$ cat config.mk
export PLATFORM = asap7
export DESIGN_NAME = rom_read_arbiter_flat
export DESIGN_NICKNAME = d
export VERILOG_FILES = /design/src/rtl/rom_read_arbiter_if.sv /design/src/rtl/rom_read_arbiter.sv /design/src/flat_wrapper.sv
export SDC_FILE = /design/constraint.sdc
export NUM_CORES = 1
export LEC_CHECK = 0
export BUFFER_PORTS_ARGS = -buffer_cell BUFx2_ASAP7_75t_R
export CAP_MARGIN = 0
export CORE_MARGIN = 1.2
export CORE_UTILIZATION = 55
export CORNER = TC
export CTS_CLUSTER_SIZE = 40
export DETAILED_ROUTE_END_ITERATION = 12
export MAX_ROUTING_LAYER = M5
export PLACE_DENSITY_LB_ADDON = 0.08
export SYNTH_ARGS = -nofsm -noshare
export SYNTH_HDL_FRONTEND = slang
export SYNTH_SLANG_ARGS = --single-unit
$ cat constraint.sdc
# times in ps, capacitances in fF
create_clock -name clk -period 680 [get_ports clk]
set_input_delay 136 -clock clk [delete_from_list [all_inputs] [get_ports clk]]
set_output_delay 136 -clock clk [all_outputs]
set_load 1 [all_outputs]
$ cat src/rtl/rom_read_arbiter_if.sv
// Requester-side bus of the fixed-memory ROM read arbiter: two read ports sharing one data return.
interface rom_read_arbiter_if;
  logic        req_a;
  logic [16:0] addr_a;
  logic        ack_a;
  logic        req_b;
  logic [16:0] addr_b;
  logic        ack_b;
  logic [15:0] rd_data;
  logic        grant_b;
  logic        busy;

  modport master (
    output req_a, addr_a, req_b, addr_b,
    input  ack_a, ack_b, rd_data, grant_b, busy
  );

  modport slave (
    input  req_a, addr_a, req_b, addr_b,
    output ack_a, ack_b, rd_data, grant_b, busy
  );
endinterface

$ cat src/rtl/rom_read_arbiter.sv
// Sequences read cycles into the asynchronous 128Kx16 fixed-memory ROM and shares it between
// the AGC core fetch (port A, priority) and the monitor/debug reader (port B).
module rom_read_arbiter #(
  parameter int ACCESS_CYCLES  = 5,
  parameter int RECOVER_CYCLES = 1,
  parameter int MAX_SKIP       = 3
) (
  input  logic                 clk,
  input  logic                 rst,
  rom_read_arbiter_if.slave    bus,
  output logic                 rom_ce_,
  output logic                 rom_oe_,
  output logic                 rom_we_,
  output logic [16:0]          rom_a,
  input  logic [15:0]          rom_dq
);

  typedef enum logic [2:0] {
    IDLE    = 3'd0,
    SETUP   = 3'd1,
    ACCESS  = 3'd2,
    DONE    = 3'd3,
    RECOVER = 3'd4
  } state_t;

  localparam int CNT_MAX = (ACCESS_CYCLES > RECOVER_CYCLES) ? ACCESS_CYCLES : RECOVER_CYCLES;
  localparam int CW      = $clog2(CNT_MAX + 32'sd1);
  localparam int SW      = $clog2(MAX_SKIP + 32'sd2);
  localparam logic [CW-1:0] ACC_LAST   = CW'(ACCESS_CYCLES - 32'sd1);
  localparam logic [CW-1:0] REC_LAST   = CW'((RECOVER_CYCLES > 32'sd0) ? RECOVER_CYCLES - 32'sd1 : 32'sd0);
  localparam logic [SW-1:0] SKIP_LIMIT = SW'(MAX_SKIP);
  localparam logic          SKIP_EN    = (MAX_SKIP != 32'sd0);

  state_t          state_r, state_s;
  logic [CW-1:0]   cnt_r, cnt_s;
  logic [SW-1:0]   skip_r, skip_s;
  logic            b_wins_s;
  logic [16:0]     addr_s;
  logic            grant_s;
  logic [15:0]     data_s;
  logic            ce_s, oe_s, ack_a_s, ack_b_s, busy_s;

  // The ROM is read-only from this side; the write strobe is a constant, so it cannot glitch.
  assign rom_we_ = 1'b1;

  // Next-state, arbitration and next-output decode; outputs are derived from the next state so
  // every strobe leaves a single flop.
  always_comb begin
    state_s  = state_r;
    cnt_s    = cnt_r;
    skip_s   = skip_r;
    addr_s   = rom_a;
    grant_s  = bus.grant_b;
    data_s   = bus.rd_data;
    b_wins_s = bus.req_b && (!bus.req_a || (SKIP_EN && (skip_r == SKIP_LIMIT)));
    case (state_r)
      IDLE: begin
        if (bus.req_a || bus.req_b) begin
          state_s = SETUP;
          if (b_wins_s) begin
            grant_s = 1'b1;
            addr_s  = bus.addr_b;
            skip_s  = '0;
          end else begin
            grant_s = 1'b0;
            addr_s  = bus.addr_a;
            // Saturate so strict-priority mode never wraps the counter.
            if (!bus.req_b) begin
              skip_s = '0;
            end else if (skip_r == SKIP_LIMIT) begin
              skip_s = skip_r;
            end else begin
              skip_s = skip_r + SW'(1);
            end
          end
        end else begin
          skip_s = '0;
        end
      end
      SETUP: begin
        state_s = ACCESS;
        cnt_s   = '0;
      end
      ACCESS: begin
        if (cnt_r == ACC_LAST) begin
          state_s = DONE;
          data_s  = rom_dq;
        end else begin
          cnt_s = cnt_r + CW'(1);
        end
      end
      DONE: begin
        if (RECOVER_CYCLES == 32'sd0) begin
          state_s = IDLE;
        end else begin
          state_s = RECOVER;
          cnt_s   = '0;
        end
      end
      RECOVER: begin
        if (cnt_r == REC_LAST) begin
          state_s = IDLE;
        end else begin
          cnt_s = cnt_r + CW'(1);
        end
      end
      default: begin
        state_s = IDLE;
      end
    endcase
    ce_s    = !((state_s == SETUP) || (state_s == ACCESS));
    oe_s    = (state_s != ACCESS);
    ack_a_s = (state_s == DONE) && !grant_s;
    ack_b_s = (state_s == DONE) && grant_s;
    busy_s  = (state_s != IDLE);
  end

  // FSM state, phase counter and port-B starvation counter.
  always_ff @(posedge clk or posedge rst) begin
    if (rst) begin
      state_r <= IDLE;
      cnt_r   <= '0;
      skip_r  <= '0;
    end else begin
      state_r <= state_s;
      cnt_r   <= cnt_s;
      skip_r  <= skip_s;
    end
  end

  // Registered ROM strobes, address and requester-side outputs.
  always_ff @(posedge clk or posedge rst) begin
    if (rst) begin
      rom_ce_     <= 1'b1;
      rom_oe_     <= 1'b1;
      rom_a       <= 17'h0_0000;
      bus.rd_data <= 16'h0000;
      bus.ack_a   <= 1'b0;
      bus.ack_b   <= 1'b0;
      bus.grant_b <= 1'b0;
      bus.busy    <= 1'b0;
    end else begin
      rom_ce_     <= ce_s;
      rom_oe_     <= oe_s;
      rom_a       <= addr_s;
      bus.rd_data <= data_s;
      bus.ack_a   <= ack_a_s;
      bus.ack_b   <= ack_b_s;
      bus.grant_b <= grant_s;
      bus.busy    <= busy_s;
    end
  end

endmodule
$ cat src/flat_wrapper.sv
// flat-port wrapper written by rule: the top's interface ports become plain ports
module rom_read_arbiter_flat 
#(
  parameter int ACCESS_CYCLES  = 5,
  parameter int RECOVER_CYCLES = 1,
  parameter int MAX_SKIP       = 3
)
  (clk, rst, rom_ce_, rom_oe_, rom_we_, rom_a, rom_dq, bus_req_a, bus_addr_a, bus_req_b, bus_addr_b, bus_ack_a, bus_ack_b, bus_rd_data, bus_grant_b, bus_busy);
  rom_read_arbiter_if bus_i ();
  input  logic clk;
  input  logic rst;
  output logic rom_ce_;
  output logic rom_oe_;
  output logic rom_we_;
  output logic [16:0] rom_a;
  input  logic [15:0] rom_dq;
  input wire logic [$bits(bus_i.req_a)-1:0] bus_req_a;
  input wire logic [$bits(bus_i.addr_a)-1:0] bus_addr_a;
  input wire logic [$bits(bus_i.req_b)-1:0] bus_req_b;
  input wire logic [$bits(bus_i.addr_b)-1:0] bus_addr_b;
  output wire logic [$bits(bus_i.ack_a)-1:0] bus_ack_a;
  output wire logic [$bits(bus_i.ack_b)-1:0] bus_ack_b;
  output wire logic [$bits(bus_i.rd_data)-1:0] bus_rd_data;
  output wire logic [$bits(bus_i.grant_b)-1:0] bus_grant_b;
  output wire logic [$bits(bus_i.busy)-1:0] bus_busy;
  assign bus_i.req_a = bus_req_a;
  assign bus_i.addr_a = bus_addr_a;
  assign bus_i.req_b = bus_req_b;
  assign bus_i.addr_b = bus_addr_b;
  assign bus_ack_a = bus_i.ack_a;
  assign bus_ack_b = bus_i.ack_b;
  assign bus_rd_data = bus_i.rd_data;
  assign bus_grant_b = bus_i.grant_b;
  assign bus_busy = bus_i.busy;
  rom_read_arbiter #(.ACCESS_CYCLES(ACCESS_CYCLES), .RECOVER_CYCLES(RECOVER_CYCLES), .MAX_SKIP(MAX_SKIP)) u_core (.clk(clk), .rst(rst), .bus(bus_i), .rom_ce_(rom_ce_), .rom_oe_(rom_oe_), .rom_we_(rom_we_), .rom_a(rom_a), .rom_dq(rom_dq));
endmodule
==> metrics.md, run 1 <==
| Metric | Value |
|---|---|
| Launch instance of the worst register-to-register path | `u_core.state_r[0]$_DFF_PP0_` |
| Worst Setup EP | `u_core.bus.ack_b$_DFF_PP0_` |
| Reg2Reg Capture Point | `u_core.bus.ack_b$_DFF_PP0_` |
| Flop and latch count out of synthesis | `48` |
| Setup Skew | `6.39 ps` |
| Clock edge transition at the registers on the reported setup and hold paths | `44 ps` |
| Share of cells above drive strength 1 | `40.8%` |
| Critical Path RT | `719 ps` |
| CTS tree | `done` |
| Type of the worst setup path | `reg2reg` |
| Post-Syn Area per Cell | `0.148 um^2` |
| Final Setup Violations | `0` |
| Total non-filler cell area in the finished layout | `between 40 and 50 um^2` |
| Startpoint of the most critical setup path | `u_core.state_r[0]$_DFF_PP0_` |
| Routed length on M3 | `298 um` |
| WL final | `between 700 and 800 um` |
| Accumulated negative setup slack | `0 ps` |
| Final Total Pwr | `approximately 420 uW` |
| Buffer type at the clock tree root | `BUFx2` |
| Number of gates given a new drive strength after cts | `0` |
| Count of filler cells inserted in the layout | `369` |
| Internal reg-to-reg setup slack | `334 ps` |
| Count of standard-cell rows | `29` |
| Final global-route overflow total | `0` |
| Final hold slack | `54.9 ps` |
| Placed standard-cell area | `45.4 um^2` |
| Worst slew margin relative to its limit | `31.2%` |
| Number of nets in the finished design | `around 440` |
| Routability congestion estimate | `0.550` |
| Area added between synthesis and finish | `26.2%` |
| Via count of the first global-routing pass | `2370` |
| Outcome | `finished clean` |
| Worst R2R Path Depth | `5` |
| Period minus WS final | `346 ps` |
| Top routing layer in use | `M5` |
| Maximum number of pins on one net before global-route repair | `49` |
| Via density per instance | `5.99` |
| Deepest clock path buffer count | `2` |
| CTS H-tree depth | `2` |
| Floorplan core area | `63.4 um^2` |
| Class of the worst hold path | `reg2reg` |
| Final hold viol count | `0` |
| M2 wire length | `269 um` |
| Routed wire per std cell | `1.60 um` |
| Number of sinks driven by the clock tree | `48` |
| Maximum fanout count along the critical path | `37` |
| IO buf count | `92` |
| Detailed-placement wirelength estimate | `536 um` |
| Max-slew violations | `0` |
| Number of DRC violations after detailed routing | `0` |
| Die boundary width | `10.6 um` |
| Die Height | `10.6 um` |
| Static Leak | `about 0.03 uW` |
| Cell area after synthesis | `36.6 um^2` |
| Yosys synthesis warning count | `1` |
| Unrepaired setup endpoints after global routing | `no` |
| GRT Resource Usage Total | `10.2%` |
| Ant diodes | `0` |
| Initial standard-cell utilization of the core | `57.7%` |
| Cells after synthesis | `248` |
| Worst Setup Start Kind | `flip-flop` |
| Seq/Total Area, Yosys | `49.7%` |
| Count of buffers added by post-CTS timing repair for setup | `0` |
| Crit path arrival time | `385 ps` |
| Die area | `112 um^2` |
| MaxCap Viol Count | `0` |
| First-pass detailed-route iteration total | `4` |
| Element type at the critical path end | `flip-flop` |
| Cell variety after synth | `33` |
| Period Utilization, post-route | `50.9%` |
| IO Pins | `94` |
| Largest voltage drop on the vdd net | `0.00237 V` |
| Max Clock Freq | `just under 3 GHz` |
| Routed via count | `2637` |
| Least-Margin Pin Slew | `220 ps` |
| Share of the core filled with cells | `72.9%` |
| Remaining number of nets flagged by the antenna check after routing | `0` |
| Total power density per cell area | `9100 mW/mm^2` |
| Sum of M4 wire segment lengths after detailed routing | `60 um` |
| First-pass GRT wire length | `between 1000 and 1500 um` |
| Iteration-0 DRC Markers | `70` |
| Worst-skew pair later-pin latency | `~56 ps` |
| Number of hold buffers added after CTS | `0` |
| Worst min-delay path startpoint | `u_core.rom_a[10]$_DFFE_PP0P_` |
| Number of buffers created by CTS | `5` |
## layout make-up
class	count	area (um^2)	area share [%]
Timing Repair Buffer	93	6.79	14.7
Tap cell	58	1.69	3.66
Clock buffer	7	0.714	1.55
Multi-Input combinational cell	132	14.2	30.8
Sequential cell	48	18.2	39.4
Clock inverter	1	0.0729	0.158
Inverter	52	2.36	5.11
Tie cell	49	2.14	4.64
## Yosys cell counts
master        n  area share, %
NAND2x1      21            5.0
OAI21x1       1           0.32
INVx1        49            5.9
AOI22x1      18            7.2
OR3x1         2           0.48
AND4x1        2           0.56
NOR2x1        2           0.48
AO222x2       1           0.48
BUFx2         3           0.60
AND3x1        3           0.72
DFFASRHQNx1  48             50
OA211x2       3           0.96
AO32x1        3           0.96
BUFx3         4           0.96
OR4x1         2           0.56
BUFx6f        5            2.0
AND2x4        1           0.40
AND3x4        1           0.56
XOR2x2        2           0.88
OA21x2       19            5.3
BUFx4f        2           0.64
AO21x1        8            1.9
AND2x2        5            1.2
OR5x1         1           0.32
OR2x2        17            4.1
NOR2x2        1           0.40
BUFx12f       1           0.72
AO221x1       1           0.40
NAND2x2       1           0.40
TIEHIx1       1           0.12
INVx2         2           0.32
AOI21x1      17            5.4
INVx4         1           0.24
## power breakdown
group | switching [uW] | leakage (uW) | total [uW] | internal (uW)
Sequential | 30.3 | 0.00852 | 171 | 141
Combinational | 102 | 0.0205 | 206 | 104
Clock | 26.1 | 0.000895 | 44.1 | 18.0
Total | 158 | 0.0299 | 421 | 262
## registers in the layout (all words and copies together), names as in the netlist, 3 cells and up
register            flops
u_core.skip_r           3
u_core.bus.rd_data     16
u_core.rom_a           17
u_core.state_r          3
u_core.cnt_r            3
## worst max-delay path, cell delays in order (launching register included)
cell and delay [ps]:
DFFASRHQNx1 102, AND3x4 53, OAI21x1 9, BUFx3 69, AO32x1 66, AND2x4 26
## cell families (layout without fill, tap and decap cells)
| logic type | after synthesis | after routing | synth area share [%] |
|---|---|---|---|
| AO/OA/AOI/OAI | 71 | 71 | 22.9 |
| buffers and inverters | 67 | 153 | 11.3 |
| AND/OR/NAND/NOR | 59 | 59 | 15.1 |
| flip-flops | 48 | 48 | 49.7 |
| XOR/XNOR | 2 | 2 | 0.876 |
| other | 1 | 49 | 0.119 |
## per-layer routing
metal  global-route usage [%]  up-vias
M7                          -        -
M6                          -        0
M5                       5.08        0
M4                       2.07       60
M3                       13.5      170
M2                       18.4     1395
M1                          -     1012
## per-stage QoR
stage / worst slack, ps / std cells
after floorplan: 358 / 296
after global placement: 317 / 432
after detailed placement: 316 / 432
after CTS: 326 / 440
after global routing: 322 / 440
final: 334 / 440
## cell usage in the layout (no fill, tap or decap)
cell type and n:
AND2x2 5, AND2x4 1, AND3x1 3, AND3x4 1
AND4x1 2, AO21x1 8, AO221x1 1, AO222x2 1
AO32x1 3, AOI21x1 17, AOI22x1 18, BUFx2 97
BUFx3 1, BUFx8 2, DFFASRHQNx1 48, INVx1 48
INVx2 3, INVx3 1, INVx4 1, NAND2x1 21
NAND2x2 1, NOR2x1 2, NOR2x2 1, OA211x2 3
OA21x2 19, OAI21x1 1, OR2x2 17, OR3x1 2
OR4x1 2, OR5x1 1, TIEHIx1 49, XOR2x2 2
## worst min-delay path by stage
stage          cells past startpoint  slack [ps]                           end
2_1_floorplan                      1          55   u_core.rom_a[0]$_DFFE_PP0P_
3_3_place_gp                       1          57  u_core.rom_a[14]$_DFFE_PP0P_
3_5_place_dp                       1          57  u_core.rom_a[15]$_DFFE_PP0P_
4_1_cts                            1          55   u_core.rom_a[9]$_DFFE_PP0P_
5_1_grt                            1          57  u_core.rom_a[14]$_DFFE_PP0P_
6_report                           1          55  u_core.rom_a[10]$_DFFE_PP0P_
Power figures use the tool's default switching activity.
==> run 2, diff against run 1 <==
--- a/config.mk
+++ b/config.mk
@@ -8,7 +8,7 @@
 export BUFFER_PORTS_ARGS = -buffer_cell BUFx2_ASAP7_75t_R
 export CAP_MARGIN = 0
 export CORE_MARGIN = 1.2
-export CORE_UTILIZATION = 55
+export CORE_UTILIZATION = 52
 export CORNER = TC
 export CTS_CLUSTER_SIZE = 40
 export DETAILED_ROUTE_END_ITERATION = 12
==> constraint.sdc (replaced) <==
# times in ps, capacitances in fF
create_clock -name clk -period 360 [get_ports clk]
set_input_delay 72 -clock clk [delete_from_list [all_inputs] [get_ports clk]]
set_output_delay 72 -clock clk [all_outputs]
set_load 1 [all_outputs]
==> run 2 against run 1 <==
Against the previous run: sequential cell count unchanged; combinational power grew 92%; global-route usage fell by 0.065 points; critical endpoint is now u_core.bus.rd_data[13]$_DFFE_PP0P_; largest cell class unchanged.
==> metrics.md, run 2 (synthesis results as in run 1) <==
| Metric | Value |
|---|---|
| Outcome | `finished clean` |
| Floorplan core area | `67.4 um^2` |
| First-pass detailed-route iteration total | `2` |
| Via count of the first global-routing pass | `approximately 2500` |
| MaxCap Viol Count | `0` |
| Total power density per cell area | `between 15000 and 20000 mW/mm^2` |
| Share of cells above drive strength 1 | `41.6%` |
| IO buf count | `92` |
| Number of sinks driven by the clock tree | `48` |
| Registers with the most flip-flops | `u_core.rom_a x17, u_core.bus.rd_data x16` |
| Period Utilization, post-route | `between 80% and 90%` |
| Via density per instance | `6.06` |
| Count of buffers added by post-CTS timing repair for setup | `0` |
| Element type at the critical path end | `flip-flop` |
| Routed via count | `between 2000 and 3000` |
| Worst-skew pair later-pin latency | `~60 ps` |
| Highest-count cells in the layout ignoring fill and taps | `97 x BUFx2, 49 x TIEHIx1, 48 x INVx1, 48 x DFFASRHQNx1, 21 x NAND2x1` |
| Accumulated negative setup slack | `0 ps` |
| CTS tree | `done` |
| Number of DRC violations after detailed routing | `0` |
| Critical Path RT | `416 ps` |
| Max-slew violations | `0` |
| Die area | `116 um^2` |
| Number of gates given a new drive strength after cts | `0` |
| CTS H-tree depth | `2` |
| Die Height | `10.8 um` |
| Ant diodes | `0` |
| Largest voltage drop on the vdd net | `0.00441 V` |
| IO Pins | `94` |
| Number of buffers created by CTS | `5` |
| Final Setup Violations | `0` |
| Final Total Pwr | `806 uW` |
| Routability congestion estimate | `roughly 0.58` |
| Crit path arrival time | `360 ps` |
| Area added between synthesis and finish | `28.1%` |
| Static Leak | `0.0310 uW` |
| Iteration-0 DRC Markers | `62` |
| Sum of M4 wire segment lengths after detailed routing | `about 84 um` |
| Final hold viol count | `0` |
| Max Clock Freq | `3.29 GHz` |
| Number of nets in the finished design | `440` |
| Unrepaired setup endpoints after global routing | `no` |
| M2 wire length | `252 um` |
| Count of standard-cell rows | `30` |
| Number of hold buffers added after CTS | `0` |
| Type of the worst setup path | `reg2reg` |
| Buffer type at the clock tree root | `BUFx2` |
| Share of the core filled with cells | `69.7%` |
| Remaining number of nets flagged by the antenna check after routing | `0` |
| Most common library cell in the layout ignoring fill and taps | `BUFx2` |
| Die boundary width | `10.8 um` |
| Period minus WS final | `304 ps` |
| First-pass GRT wire length | `1160 um` |
| Detailed-placement wirelength estimate | `583 um` |
| Worst Setup Start Kind | `flip-flop` |
| Register name with the most flops | `u_core.rom_a` |
| Max reg flops | `17` |
| Initial standard-cell utilization of the core | `54.4%` |
| Class of the worst hold path | `in2reg` |
| GRT Resource Usage Total | `10.2%` |
| Routed length on M3 | `333 um` |
| Maximum fanout count along the critical path | `12` |
| Routed wire per std cell | `1.64 um` |
| WL final | `731 um` |
| Maximum number of pins on one net before global-route repair | `35` |
| Crit path setup slack, layout | `56.0 ps` |
| Setup Skew | `between 6 and 7 ps` |
| Least-Margin Pin Slew | `121 ps` |
| Worst slew margin relative to its limit | `62.2%` |
| Deepest clock path buffer count | `2` |
| Clock edge transition at the registers on the reported setup and hold paths | `47 ps` |
| Final global-route overflow total | `0` |
| Post-place setup slack | `63.5 ps` |
run 2: routing by layer:
layer | part of all wire, % | up-vias | track usage [%]
M1 | - | 1022 | -
M2 | 34 | 1447 | 16.6
M3 | 46 | 179 | 15.0
M4 | 11 | 60 | 3.01
M5 | 8.2 | 0 | 3.82
M6 | 0 | 0 | -
M7 | 0 | - | -
run 2: layout make-up:
class | instances | area [um^2]
fillers | 388 | 20.4
flip-flops and latches | 48 | 18.2
multi-input cells | 132 | 14.2
repair buffers | 98 | 7.35
inverters | 52 | 2.36
tie cells | 49 | 2.14
well taps | 60 | 1.75
clock buffers | 7 | 0.773
clock inverters | 1 | 0.102
run 2: power breakdown:
part	leakage (uW)	internal [uW]	switching, uW
Sequential	0.00852	265	53.6
Combinational	0.0214	197	197
Clock	0.00108	39.3	53.0
run 2: per-stage QoR:
stage	hold WS [ps]	cells	instance area, um^2
floorplan	55.2	296	38.7
global placement	56.6	439	46.0
detailed placement	56.9	439	46.0
CTS	29.3	447	46.9
global route	26.4	447	46.9
finish	30.2	447	46.9
run 2: final timing paths:
path | startpoint | endpoint | slack, ps | cells after the start
setup / recovery | u_core.state_r[0]$_DFF_PP0_ | u_core.bus.rd_data[13]$_DFFE_PP0P_ | 56 | 5
hold / removal | bus_addr_a[7] | u_core.rom_a[7]$_DFFE_PP0P_ | 30 | 3
setup reg to reg | u_core.state_r[0]$_DFF_PP0_ | u_core.bus.rd_data[13]$_DFFE_PP0P_ | 56 | 5
hold reg to reg | u_core.rom_a[10]$_DFFE_PP0P_ | u_core.rom_a[10]$_DFFE_PP0P_ | 55 | 1
max in group asynchronous | rst | u_core.bus.rd_data[2]$_DFFE_PP0P_ | 235 | 3
min in group asynchronous | rst | u_core.rom_a[4]$_DFFE_PP0P_ | 32 | 2
run 2: worst max-delay path, cell delays in order, from the launching register on:
cell and delay [ps]:
DFFASRHQNx1 101, INVx2 19, OR5x1 89, BUFx3 46, OR2x2 27, OA21x2 17
